==> src/rtl/mc_pkg.sv <==
// mc_controller shared definitions: state codes, opcode/func
// values, datapath select encodings and instruction classes.
package mc_pkg;

  typedef enum logic [2:0] {
    S_FETCH  = 3'd0,
    S_DECODE = 3'd1,
    S_EXEC   = 3'd2,
    S_MEM    = 3'd3,
    S_WB     = 3'd4
  } state_t;

  localparam logic [5:0] OP_RTYPE = 6'h00;
  localparam logic [5:0] OP_J     = 6'h02;
  localparam logic [5:0] OP_JAL   = 6'h03;
  localparam logic [5:0] OP_BEQ   = 6'h04;
  localparam logic [5:0] OP_ORI   = 6'h0D;
  localparam logic [5:0] OP_LUI   = 6'h0F;
  localparam logic [5:0] OP_LW    = 6'h23;
  localparam logic [5:0] OP_SW    = 6'h2B;

  localparam logic [5:0] FN_NOP  = 6'h00;
  localparam logic [5:0] FN_JR   = 6'h08;
  localparam logic [5:0] FN_ADDU = 6'h21;
  localparam logic [5:0] FN_SUBU = 6'h23;

  localparam logic [3:0] ALU_ADD = 4'd0;
  localparam logic [3:0] ALU_SUB = 4'd1;
  localparam logic [3:0] ALU_OR  = 4'd2;
  localparam logic [3:0] ALU_LUI = 4'd3;

  localparam logic [1:0] NPC_SEQ = 2'd0;
  localparam logic [1:0] NPC_BR  = 2'd1;
  localparam logic [1:0] NPC_J   = 2'd2;
  localparam logic [1:0] NPC_JR  = 2'd3;

  localparam logic [1:0] DST_RT = 2'd0;
  localparam logic [1:0] DST_RD = 2'd1;
  localparam logic [1:0] DST_RA = 2'd2;

  localparam logic [1:0] WD_ALU = 2'd0;
  localparam logic [1:0] WD_MDR = 2'd1;
  localparam logic [1:0] WD_PC4 = 2'd2;

  typedef enum logic [3:0] {
    C_NOP, C_ADDU, C_SUBU, C_JR,
    C_J, C_JAL, C_BEQ, C_ORI,
    C_LUI, C_LW, C_SW, C_ILL
  } iclass_t;

endpackage

==> src/rtl/mc_decode.sv <==
// Combinational opcode/func classifier for mc_controller.
module mc_decode
  import mc_pkg::*;
(
  input  logic [5:0] opcode,
  input  logic [5:0] func,
  output iclass_t    cls,
  output logic       illegal
);

  wire r_type = (opcode == OP_RTYPE);

  always_comb begin
    cls = C_ILL;
    unique case (1'b1)
      r_type && func == FN_NOP:  cls = C_NOP;
      r_type && func == FN_ADDU: cls = C_ADDU;
      r_type && func == FN_SUBU: cls = C_SUBU;
      r_type && func == FN_JR:   cls = C_JR;
      opcode == OP_J:            cls = C_J;
      opcode == OP_JAL:          cls = C_JAL;
      opcode == OP_BEQ:          cls = C_BEQ;
      opcode == OP_ORI:          cls = C_ORI;
      opcode == OP_LUI:          cls = C_LUI;
      opcode == OP_LW:           cls = C_LW;
      opcode == OP_SW:           cls = C_SW;
      default:                   cls = C_ILL;
    endcase
  end

  assign illegal = (cls == C_ILL);

endmodule

==> src/rtl/mc_controller.sv <==
// Multi-cycle MIPS sequencing FSM with memory wait handling.
// Optional MC_PERF_COUNTERS_EN adds cycle/retire counters.
module mc_controller
  import mc_pkg::*;
#(
  parameter int IMEM_WAIT_MAX = 16,
  parameter int DMEM_WAIT_MAX = 16
) (
  input  logic       clk,
  input  logic       reset,
  input  logic [5:0] opcode,
  input  logic [5:0] func,
  input  logic       zero,
  input  logic       mem_ready,
  output logic       mem_req,
  output logic       mem_is_instr,
  output logic       mem_we,
  output logic       ir_we,
  output logic       mdr_we,
  output logic       pc_we,
  output logic [1:0] npc_op,
  output logic       reg_we,
  output logic [1:0] reg_dst,
  output logic [1:0] mem_to_reg,
  output logic       alu_src,
  output logic [3:0] alu_op,
  output logic       ext_op,
  output logic       illegal,
  output logic       mem_timeout,
  output logic [2:0] state
`ifdef MC_PERF_COUNTERS_EN
  ,
  output logic [31:0] cycle_cnt,
  output logic [31:0] retire_cnt
`endif
);

  localparam logic [15:0] IMAX = 16'(IMEM_WAIT_MAX);
  localparam logic [15:0] DMAX = 16'(DMEM_WAIT_MAX);

  state_t      st, st_nx;
  iclass_t     cls;
  logic        dec_ill;
  logic [15:0] wait_cnt;
  logic [15:0] lim;
  logic        waiting, hit;
  logic [3:0]  alu_c;
  logic        src_c, ext_c;

  mc_decode u_dec (
    .opcode  (opcode),
    .func    (func),
    .cls     (cls),
    .illegal (dec_ill)
  );

  assign waiting = (st == S_FETCH || st == S_MEM) && !mem_ready;
  assign lim     = (st == S_FETCH) ? IMAX : DMAX;
  assign hit     = waiting && lim != 16'd0 && wait_cnt == lim - 16'd1;
  assign state   = st;

  always_ff @(posedge clk or posedge reset) begin
    if (reset) begin
      st          <= S_FETCH;
      wait_cnt    <= '0;
      mem_timeout <= 1'b0;
    end else begin
      st <= st_nx;
      if (st_nx != st)
        wait_cnt <= '0;
      else if (waiting && wait_cnt != 16'hFFFF)
        wait_cnt <= wait_cnt + 16'd1;
      if (hit)
        mem_timeout <= 1'b1;
    end
  end

  always_comb begin
    alu_c = ALU_ADD;
    src_c = 1'b0;
    ext_c = 1'b0;
    unique case (1'b1)
      cls == C_SUBU: alu_c = ALU_SUB;
      cls == C_BEQ:  alu_c = ALU_SUB;
      cls == C_ORI: begin
        alu_c = ALU_OR;
        src_c = 1'b1;
      end
      cls == C_LUI: begin
        alu_c = ALU_LUI;
        src_c = 1'b1;
      end
      cls == C_LW || cls == C_SW: begin
        src_c = 1'b1;
        ext_c = 1'b1;
      end
      default: ;
    endcase
  end

  always_comb begin
    st_nx        = st;
    mem_req      = 1'b0;
    mem_is_instr = 1'b0;
    mem_we       = 1'b0;
    ir_we        = 1'b0;
    mdr_we       = 1'b0;
    pc_we        = 1'b0;
    npc_op       = NPC_SEQ;
    reg_we       = 1'b0;
    reg_dst      = DST_RT;
    mem_to_reg   = WD_ALU;
    alu_src      = 1'b0;
    alu_op       = ALU_ADD;
    ext_op       = 1'b0;
    illegal      = 1'b0;
    if (!reset) begin
      if (st == S_EXEC || st == S_MEM) begin
        alu_op  = alu_c;
        alu_src = src_c;
        ext_op  = ext_c;
      end
      unique case (st)
        S_FETCH: begin
          mem_req      = 1'b1;
          mem_is_instr = 1'b1;
          if (mem_ready) begin
            ir_we = 1'b1;
            st_nx = S_DECODE;
          end
        end
        S_DECODE: begin
          st_nx = S_FETCH;
          unique case (1'b1)
            dec_ill: begin
              illegal = 1'b1;
              pc_we   = 1'b1;
            end
            cls == C_NOP: pc_we = 1'b1;
            cls == C_J: begin
              pc_we  = 1'b1;
              npc_op = NPC_J;
            end
            cls == C_JR: begin
              pc_we  = 1'b1;
              npc_op = NPC_JR;
            end
            cls == C_JAL: st_nx = S_WB;
            default:      st_nx = S_EXEC;
          endcase
        end
        S_EXEC: begin
          unique case (1'b1)
            cls == C_BEQ: begin
              pc_we  = 1'b1;
              npc_op = zero ? NPC_BR : NPC_SEQ;
              st_nx  = S_FETCH;
            end
            cls == C_LW || cls == C_SW: st_nx = S_MEM;
            default:                    st_nx = S_WB;
          endcase
        end
        S_MEM: begin
          mem_req = 1'b1;
          mem_we  = (cls == C_SW);
          if (mem_ready) begin
            if (cls == C_SW) begin
              pc_we = 1'b1;
              st_nx = S_FETCH;
            end else begin
              mdr_we = 1'b1;
              st_nx  = S_WB;
            end
          end
        end
        S_WB: begin
          reg_we = 1'b1;
          pc_we  = 1'b1;
          st_nx  = S_FETCH;
          unique case (1'b1)
            cls == C_JAL: begin
              reg_dst    = DST_RA;
              mem_to_reg = WD_PC4;
              npc_op     = NPC_J;
            end
            cls == C_LW: mem_to_reg = WD_MDR;
            cls == C_ADDU || cls == C_SUBU: reg_dst = DST_RD;
            default: ;
          endcase
        end
        default: st_nx = S_FETCH;
      endcase
    end
  end

`ifdef MC_PERF_COUNTERS_EN
  always_ff @(posedge clk or posedge reset) begin
    if (reset) begin
      cycle_cnt  <= '0;
      retire_cnt <= '0;
    end else begin
      cycle_cnt <= cycle_cnt + 32'd1;
      if (pc_we)
        retire_cnt <= retire_cnt + 32'd1;
    end
  end
`endif

endmodule

==> config.mk <==
export PLATFORM = ihp-sg13g2
export DESIGN_NAME = mc_controller
export DESIGN_NICKNAME = d
export VERILOG_FILES = /design/src/rtl/mc_pkg.sv /design/src/rtl/mc_decode.sv /design/src/rtl/mc_controller.sv
export SDC_FILE = /design/constraint.sdc
export NUM_CORES = 1
export LEC_CHECK = 0
export BUFFER_PORTS_ARGS = -buffer_cell sg13g2_buf_4
export CORE_MARGIN = 25
export CORE_UTILIZATION = 57
export DETAILED_ROUTE_END_ITERATION = 7
export PLACE_DENSITY = 0.89
export SLEW_MARGIN = 10
export SYNTH_ARGS = -nofsm -noshare
export SYNTH_HDL_FRONTEND = slang
export SYNTH_SLANG_ARGS = --single-unit
export TNS_END_PERCENT = 20
==> constraint.sdc <==
create_clock -name clk -period 1.75 [get_ports clk]
set_input_delay 0.35 -clock clk [delete_from_list [all_inputs] [get_ports clk]]
set_output_delay 0.35 -clock clk [all_outputs]
set_load 0.03 [all_outputs]
==> out/results.txt, run 1 <==
Clock Skews: 3.32 ps
sequential element share of the synthesized area: 0.313
Period minus WS final: 1590 ps
Post-route DRC: 0
num tapcells: 0
final slew viol count: 0
antenna violations before repair: 0
worst reg2reg path depth: 6
first-pass GRT wire length: 11.5 mm
Worst path slowest cell: dfrbpq_1
Clock Latency Late Sink: 190 ps
First-pass DRT Iterations: 4
# diodes: 0
critical path fanouts, max: 7
Top Layer Used: Metal5
Initial Utilization: 0.594
Synth Instances: 252
HP Class: register to register
DR iter-0 viols: 115
final setup fails: 0
Port Buffers: 37
Leakage: 112 nW
std cell rows: 19
VDD IR-drop max: 2.60 mV
post-DP HPWL: 5.76 mm
Routed WL: 7.12 mm
vias per cell: 6.54
Synth Cell Area: 0.00313 sq mm
Cell variety after synth: 30
IO Pins: 40
Post-DRT Antenna Nets: 0
Required @ worst endpoint: 1400 ps
critical path class: register to primary output
Die Span Y: 124 um
ratio of cells with drive above 1 in the final layout: 0.171
Worst Tran Pin Value: 300 ps
Max-slew headroom: 0.880
GRT Total Usage: 0.0633
worst flop-to-flop path startpoint: wait_cnt[0]
post-synthesis sequential element count: 20
end of the critical path: reg_dst[0]
Layout area overhead: 19.4%
hold_buf cts: 0
overall power: 0.00110 W
slowest stage delay, CP: 230 ps
CTS Buf Count: 5
Most used DFF post-synth: dfrbpq_1
CTS tree: done
deepest level of the CTS H-tree: 2
Worst Path Arrival: 1240 ps
core box area: 0.00527 sq mm
Fmax: 629 MHz
endpoints failing hold: 0
power per standard cell area: 295 mW/mm^2
CTS max path bufs: 2
Metal4 wire len: 254 um
via count: 1956
RePlAce Congestion: 0.537
post-CTS setup buffer count: 0
Worst Setup SP: state[0]
Worst setup SP type: register
Die Footprint: 0.0154 sq mm
RSZ-0062 raised after global routing: false
status: finished clean
Metal2 wire length: 3.74 mm
endpoint class of the critical path: primary output
Mean Syn Cell Area: 12.4 sq um
final net count: 317
largest net degree at the start of global routing: 9
CTS Root Cell: buf_4
CP cell instances: buf_1, or2_1, nor2_1, nand2_2, inv_1, and3_1, buf_4
CTS Sinks: 20
Resize count post-CTS: 0
GRT overflow: 0
Metal3 WL: 3.10 mm
vias in the first global route: 1885
clock slew seen by the registers of the worst setup and hold paths: 40 ps
max-cap viol count: 0
Routed WL per cell: 23.8 um
Yosys Warn Count: 1
reg2reg setup slack: 310 ps
Reg2Reg Capture Point: wait_cnt[4]
utilization after layout: 0.709
die width: 124 um
Final Cycle Share: 0.908
max-fanout violation count: 0
==> per-layer routing <==
metal	global-route usage	vias to the layer above
Metal1	-	981
Metal2	0.165	903
Metal3	0.0961	70
Metal4	0	2
Metal5	0	-
==> worst min-delay path by stage <==
| stage | endpoint | slack [ps] | from | cells after the start |
|---|---|---|---|---|
| CTS | mem_timeout | 310 | mem_timeout | 2 |
| detailed placement | mem_timeout | 300 | mem_timeout | 2 |
| global route | mem_timeout | 340 | mem_timeout | 2 |
| floorplan | wait_cnt[15] | 300 | wait_cnt[15] | 2 |
| global placement | mem_timeout | 280 | mem_timeout | 2 |
| finish | mem_timeout | 310 | mem_timeout | 2 |
==> logic make-up after synthesis <==
group	share of synthesized area
AOI/OAI and AO/OA	0.163
xor gates and xnor gates	0.0185
buffers and inverters	0.0968
DFF	0.313
muxes	0.0174
other	0.00232
and+or+nand+nor	0.389
==> where the power goes <==
part           internal (W)  switching [W]
Combinational     0.0000881       0.000128
Sequential         0.000654      0.0000268
Clock              0.000105       0.000102
==> synthesized netlist by cell type, drive strengths merged, types with 9 or more instances <==
library cell   n  area, sq um
o21ai         33          299
inv           21          114
nor2          21          152
dfrbpq        20          980
a21oi         19          172
nor3          18          185
buf           17          189
nand2         16          116
nand3         14          127
and2          13          118
nand2b        12          109
nand4         12          131
nor4           9         98.0
==> critical path, delay by kind of cell (launching register included) <==
family / cells / cell delay [ps]
AND/OR/NAND/NOR: 4 / 500
buffers and inverters: 3 / 310
flip-flops: 1 / 230
==> state kept, by name, summed over array words and instances (netlist names) <==
register / flops
state: 3
wait_cnt: 16
mem_timeout: 1
==> layout by cell type (no fill, tap or decap), types with 2 or more instances in the layout <==
master and count:
and4_1 3, xnor2_1 2, or2_1 3, xor2_1 2, nand2_1 15, nor4_1 9, nor3_2 5, buf_4 42
nand2b_1 12, a21oi_1 19, nor3_1 13, a21o_1 2, dfrbpq_1 20, and2_1 13, nor2b_1 5, nor2_1 20
inv_1 20, and3_1 2, nand3_1 14, o21ai_1 33, nand4_1 12, buf_1 20, mux2_1 3, tielo 2
==> through the flow <==
stage | hold WS, ps | instance area (sq um) | setup TNS, ps | worst slack, ps | std cells
CTS | 312 | 3720 | 0 | 114 | 299
global placement | 276 | 3650 | 0 | 215 | 294
floorplan | 295 | 3150 | -12.2 | -12.2 | 253
finish | 306 | 3740 | 0 | 161 | 299
detailed placement | 299 | 3650 | 0 | 172 | 294
global route | 336 | 3740 | 0 | 41.5 | 299
==> cell type report <==
type	instances	area, sq um
clock buffers	5	72.6
repair buffers	58	691
inverters	21	116
multi-input cells	193	1860
flip-flops and latches	20	980
tie cells	2	14.5
fillers	295	1540
No activity file was read; power rests on OpenSTA's default activity.
==> run 2, diff against run 1 <==
--- a/config.mk
+++ b/config.mk
@@ -6,12 +6,14 @@
 export NUM_CORES = 1
 export LEC_CHECK = 0
 export BUFFER_PORTS_ARGS = -buffer_cell sg13g2_buf_4
+export CELL_PAD_IN_SITES_DETAIL_PLACEMENT = 0
+export CELL_PAD_IN_SITES_GLOBAL_PLACEMENT = 2
 export CORE_MARGIN = 25
-export CORE_UTILIZATION = 57
+export CORE_UTILIZATION = 34
 export DETAILED_ROUTE_END_ITERATION = 7
-export PLACE_DENSITY = 0.89
-export SLEW_MARGIN = 10
+export PLACE_DENSITY = 0.88
 export SYNTH_ARGS = -nofsm -noshare
 export SYNTH_HDL_FRONTEND = slang
+export SYNTH_HIERARCHICAL = 1
 export SYNTH_SLANG_ARGS = --single-unit
 export TNS_END_PERCENT = 20
==> run 2 against run 1 <==
  * The run now ends with negative setup slack unresolved
  * Design area is 17% higher
  * Critical endpoint is now pc_we
  * Global-route usage is 1.5 points lower
  * Combinational power increased by 36%
  * Hold slack gained 10 ps
  * Clock skew is 0.66 ps lower
  * Total power grew 6.2%
  * Setup slack got worse by 510 ps
  * Sequential power is essentially flat
  * Synthesized cell count decreased by 4.8%
  * Clock power down 3%
  * Cell count is 13% higher
==> out/results.txt, run 2 <==
Area contributors post-synth: dfrbpq_1 31%, nor3_1 5.2%, a21oi_1 4.9%, o21ai_1 4.9%, nor2_1 4.8%
Register Area: 980 sq um
Synth Cell Area: 0.00316 sq mm
GRT overflow: 0
CP cell instances: buf_8, buf_8, nor2b_1, nor4_2, buf_1, a221oi_1, or3_1, and2_1, a221oi_1, nor3_1, o21ai_1, a21oi_2, buf_4
clock slew seen by the registers of the worst setup and hold paths: 40 ps
Worst setup SP type: input pin
Reg with most FFs: wait_cnt
Initial Utilization: 0.350
Cell variety after synth: 31
via count: 2001
Routed WL: 7.50 mm
placed inst area: 0.00404 sq mm
post-synthesis sequential element count: 20
First-pass DRT Iterations: 4
hold wc startpoint: mem_timeout
# diodes: 0
sequential element share of the synthesized area: 0.310
IO Pins: 40
antenna violations before repair: 0
VDD IR-drop max: 3.17 mV
CTS Buf Count: 5
RSZ-0062 raised after global routing: true
overall power: 0.00117 W
CTS Root Cell: buf_4
Multi-input gate area: 0.00198 sq mm
vias in the first global route: 2007
Routed WL per cell: 22.1 um
ratio of cells with drive above 1 in the final layout: 0.204
most common cell after layout, fill and taps aside: buf_1
violated checks: negative setup slack
Required @ worst endpoint: 1400 ps
CTS Sinks: 20
HP Class: register to register
Worst Tran Pin Value: 393 ps
reg2reg setup slack: 320 ps
Fmax: 477 MHz
endpoint class of the critical path: primary output
Die Footprint: 0.0214 sq mm
final instance area: 0.00436 sq mm
Yosys top cell area share: 0.310
Synth top cells by count: 21 x nor2_1, 20 x dfrbpq_1, 20 x nand2_1
Synth Instances: 240
Max-slew headroom: 0.843
Yosys Warn Count: 4
status: finished with violations
max-cap viol count: 0
DR iter-0 viols: 114
vias per cell: 5.90
final slew viol count: 0
critical path fanouts, max: 6
Clock Latency Late Sink: 180 ps
most frequent cells in the layout: 61 x buf_1, 34 x buf_4, 21 x nor2_1
Die Span Y: 146 um
num tapcells: 0
endpoints failing hold: 0
power per standard cell area: 269 mW/mm^2
RePlAce Congestion: 0.503
post-DP HPWL: 6.06 mm
slowest stage delay, CP: 210 ps
Mean Syn Cell Area: 13.2 sq um
Period minus WS final: 2100 ps
Post-DRT Antenna Nets: 0
Leakage: 317 nW
CTS max path bufs: 2
Layout area overhead: 37.9%
Port Buffers: 37
critical path class: input pin to primary output
deepest level of the CTS H-tree: 2
CTS tree: done
std cell rows: 25
Clock Skews: 2.66 ps
final setup fails: 13
largest net degree at the start of global routing: 9
max-fanout violation count: 0
GRT Total Usage: 0.0479
Fillers: 553
Final WS setup: -349 ps
Worst Path Arrival: 1750 ps
max reg flops: 16
Yosys top cell by area: dfrbpq_1
core box area: 0.00903 sq mm
die width: 146 um
first-pass GRT wire length: 12.1 mm
Worst Setup SP: opcode[3]
final net count: 357
most common cell in the synthesized netlist: nor2_1
Most used DFF post-synth: dfrbpq_1
Post-route DRC: 0
Final Cycle Share: 1.20
Worst path slowest cell: or3_1
worst flop-to-flop path startpoint: state[0]
-- run 2: cell count changes after synthesis, sizes merged, moves of 3 or more --
| cell | delta |
|---|---|
| a221oi | +5 |
| a22oi | +3 |
| and2 | -5 |
| buf | -5 |
| mux2 | -3 |
| nand2 | +5 |
| nand2b | -7 |
| nand4 | -5 |
| nor4 | +6 |
| o21ai | -16 |
| or3 | +5 |
| xnor2 | +5 |
-- run 2: path summary, 6_finish.rpt --
check	to	cells past startpoint
max in group asynchronous	mem_timeout	5
min in group asynchronous	wait_cnt[4]	3
hold reg to reg	mem_timeout	1
setup reg to reg	wait_cnt[3]	8
setup / recovery	pc_we	13
hold / removal	mem_timeout	1
-- run 2: per-stage QoR --
stage                     utilization  instances  worst slack [ps]  setup TNS, ps  hold slack, ps
after global routing            0.483        339              -425          -4280             332
after CTS                       0.470        336              -255          -2150             320
final                           0.483        339              -349          -3070             316
after global placement          0.448        327              -252          -2310             302
after detailed placement        0.448        327              -262          -2520             304
after floorplan                     -        241              -231           -990             301
-- run 2: logic make-up after synthesis --
group / share of synthesized area
other cells: 0.00230
xor+xnor: 0.0367
compound gates: 0.152
simple gates: 0.412
flops: 0.310
buf+inv: 0.0873
-- run 2: critical path: cells and delay by family --
| family | cells | cell delay [ps] |
|---|---|---|
| and+or+nand+nor | 5 | 650 |
| AOI/OAI and AO/OA | 4 | 410 |
| buffers and inverters | 4 | 350 |
-- run 2: power breakdown --
part	internal [W]	switching, W
logic	0.000132	0.000162
clock network	0.000105	0.0000949
registers	0.000659	0.0000188
total	0.000896	0.000276
-- run 2: cell type report --
| cell class | instances | area share |
|---|---|---|
| Multi-Input combinational cell | 188 | 0.454 |
| Sequential cell | 20 | 0.225 |
| Timing Repair Buffer | 105 | 0.278 |
| Inverter | 19 | 0.0237 |
| Tie cell | 2 | 0.00333 |
| Clock buffer | 5 | 0.0166 |
-- run 2: per-layer routing --
metal	vias up	wire, um	track usage
Metal5	-	0	0
Metal4	0	181	0.00214
Metal3	30	3250	0.0722
Metal2	905	4070	0.124
Metal1	1066	-	-
-- run 2: what timing repair did --
| action | CTS | global route |
|---|---|---|
| setup buffers | 4 | 3 |
| gates resized for setup | 11 | 10 |
| pin swaps | 6 | 10 |
| hold endpoints to repair | 0 | 0 |
| setup endpoints to repair | 13 | 14 |
| hold buffers | 0 | 0 |
==> run 3, diff against run 2 <==
--- a/config.mk
+++ b/config.mk
@@ -8,6 +8,7 @@
 export BUFFER_PORTS_ARGS = -buffer_cell sg13g2_buf_4
 export CELL_PAD_IN_SITES_DETAIL_PLACEMENT = 0
 export CELL_PAD_IN_SITES_GLOBAL_PLACEMENT = 2
+export CORE_ASPECT_RATIO = 1.5
 export CORE_MARGIN = 25
 export CORE_UTILIZATION = 34
 export DETAILED_ROUTE_END_ITERATION = 7
==> run 3 against run 2 <==
  * The run still ends with negative setup slack unresolved
  * Register-to-register slack better by 30 ps
  * Hold slack worse by 1.7 ps
  * Die area is 0.93% higher
  * Core utilization up 0.37 points
  * Design area down 0.96%
  * Sequential power about the same
  * Maximum frequency is 4.1% higher
  * Highest routed layer unchanged
==> out/results.txt, run 3 (synthesis results as in run 2) <==
status: finished with violations
violated checks: negative setup slack
internal power: 0.000892 W
Seq pwr share: 0.579
Setup TNS Final: -2270 ps
Post-DRT Antenna Nets: 0
final net count: 357
DR iter-0 viols: 94
CTS max path bufs: 2
overall power: 0.00117 W
worst reg2reg path depth: 7
Fmax: 496 MHz
most common cell after layout, fill and taps aside: buf_1
RePlAce Congestion: 0.497
reg2reg setup slack: 350 ps
Worst Tran Pin Value: 334 ps
final setup fails: 13
ratio of cells with drive above 1 in the final layout: 0.209
core box area: 0.00887 sq mm
vias per cell: 5.74
antenna violations before repair: 0
Hold Path Stages: 1
Period minus WS final: 2020 ps
CTS Buf Count: 5
utilization after layout: 0.487
Clock Skews: 1.97 ps
GRT overflow: 0
Clock Latency Late Sink: 190 ps
Leakage: 302 nW
Required @ worst endpoint: 1400 ps
std cell rows: 30
critical path class: input pin to primary output
First-pass DRT Iterations: 4
Routed WL per cell: 22.5 um
Post-route DRC: 0
post-DP HPWL: 6.19 mm
Port Buffers: 37
Final WS setup: -265 ps
Reg with most FFs: wait_cnt
most frequent cells in the layout: 59 x buf_1, 36 x buf_4, 21 x nor2_1
# diodes: 0
Layout area overhead: 36.6%
Metal4 wire len: 259 um
Worst Setup SP: opcode[4]
max-fanout violation count: 0
deepest level of the CTS H-tree: 2
CTS Root Cell: buf_4
switch share: 0.237
CTS Sinks: 20
worst flop-to-flop path startpoint: state[0]
HP Class: register to register
Metal2 wire length: 4.54 mm
VDD IR-drop max: 1.84 mV
first-pass GRT wire length: 12.4 mm
max-cap viol count: 0
end of the critical path: pc_we
Worst setup SP type: input pin
pre-CTS WS: -262 ps
Min Hold Slack: 315 ps
Final Cycle Share: 1.15
num tapcells: 0
Clock Power Share: 0.175
endpoints failing hold: 0
combinational share of power: 0.246
CTS tree: done
die width: 129 um
GRT Total Usage: 0.0502
sw power: 0.000278 W
endpoint class of the critical path: primary output
Max-slew headroom: 0.867
IO Pins: 40
RSZ-0062 raised after global routing: true
Worst Path Arrival: 1670 ps
clock slew seen by the registers of the worst setup and hold paths: 40 ps
final slew viol count: 0
critical path fanouts, max: 4
via count: 1947
max reg flops: 16
Routed WL: 7.64 mm
Die Span Y: 168 um
Reg2Reg Capture Point: wait_cnt[8]
Die Footprint: 0.0216 sq mm
Initial Utilization: 0.356
largest net degree at the start of global routing: 9
Metal3 WL: 2.85 mm
power per standard cell area: 271 mW/mm^2
vias in the first global route: 1923
==> run 3: worst min-delay path by stage <==
| stage | startpoint | to |
|---|---|---|
| after floorplan | wait_cnt[13] | wait_cnt[13] |
| after global placement | mem_timeout | mem_timeout |
| after detailed placement | mem_timeout | mem_timeout |
| after CTS | mem_timeout | mem_timeout |
| after global routing | mem_timeout | mem_timeout |
| final | mem_timeout | mem_timeout |
==> run 3: what timing repair did <==
| action | CTS | global route |
|---|---|---|
| gates cloned | 0 | 0 |
| setup buffers | 6 | 1 |
| gates resized for setup | 19 | 3 |
| pin swaps | 3 | 7 |
| endpoints found under the setup margin | 13 | 14 |
| hold buffers | 0 | 0 |
==> run 3: worst max-delay path, stage by stage <==
cell,delay [ps]
buf_16,60
nor4_2,170
and2_1,130
a221oi_1,90
nand3b_1,180
and2_1,130
a221oi_1,140
nor3_1,70
o21ai_1,150
a21oi_2,90
buf_4,100
==> run 3: area by class of cell <==
cell class | count | area (sq um)
Fill cell | 575 | 4550
Multi-Input combinational cell | 188 | 1970
Timing Repair Buffer | 105 | 1170
Sequential cell | 20 | 980
Inverter | 19 | 103
Clock buffer | 5 | 72.6
Tie cell | 2 | 14.5
==> run 3: routing by layer <==
layer	vias to the layer above	share of wire	track usage
Metal1	1073	-	-
Metal2	840	0.59	0.140
Metal3	34	0.37	0.0653
Metal4	0	0.034	0.00295
Metal5	-	0	0
==> run 3: metrics by stage <==
stage               area [sq um]  std cells
floorplan                   3230        241
global placement            4020        327
detailed placement          4020        327
CTS                         4290        338
global route                4320        339
finish                      4320        339
==> run 3: power groups by stage <==
stage	Combinational [W]	Sequential, W	Clock, W
finish	0.000288	0.000678	0.000205
global route	0.000316	0.000680	0.000228
CTS	0.000287	0.000678	0.000212
detailed placement	0.000269	0.000685	0
global placement	0.000267	0.000685	0
floorplan	0.000168	0.000686	0
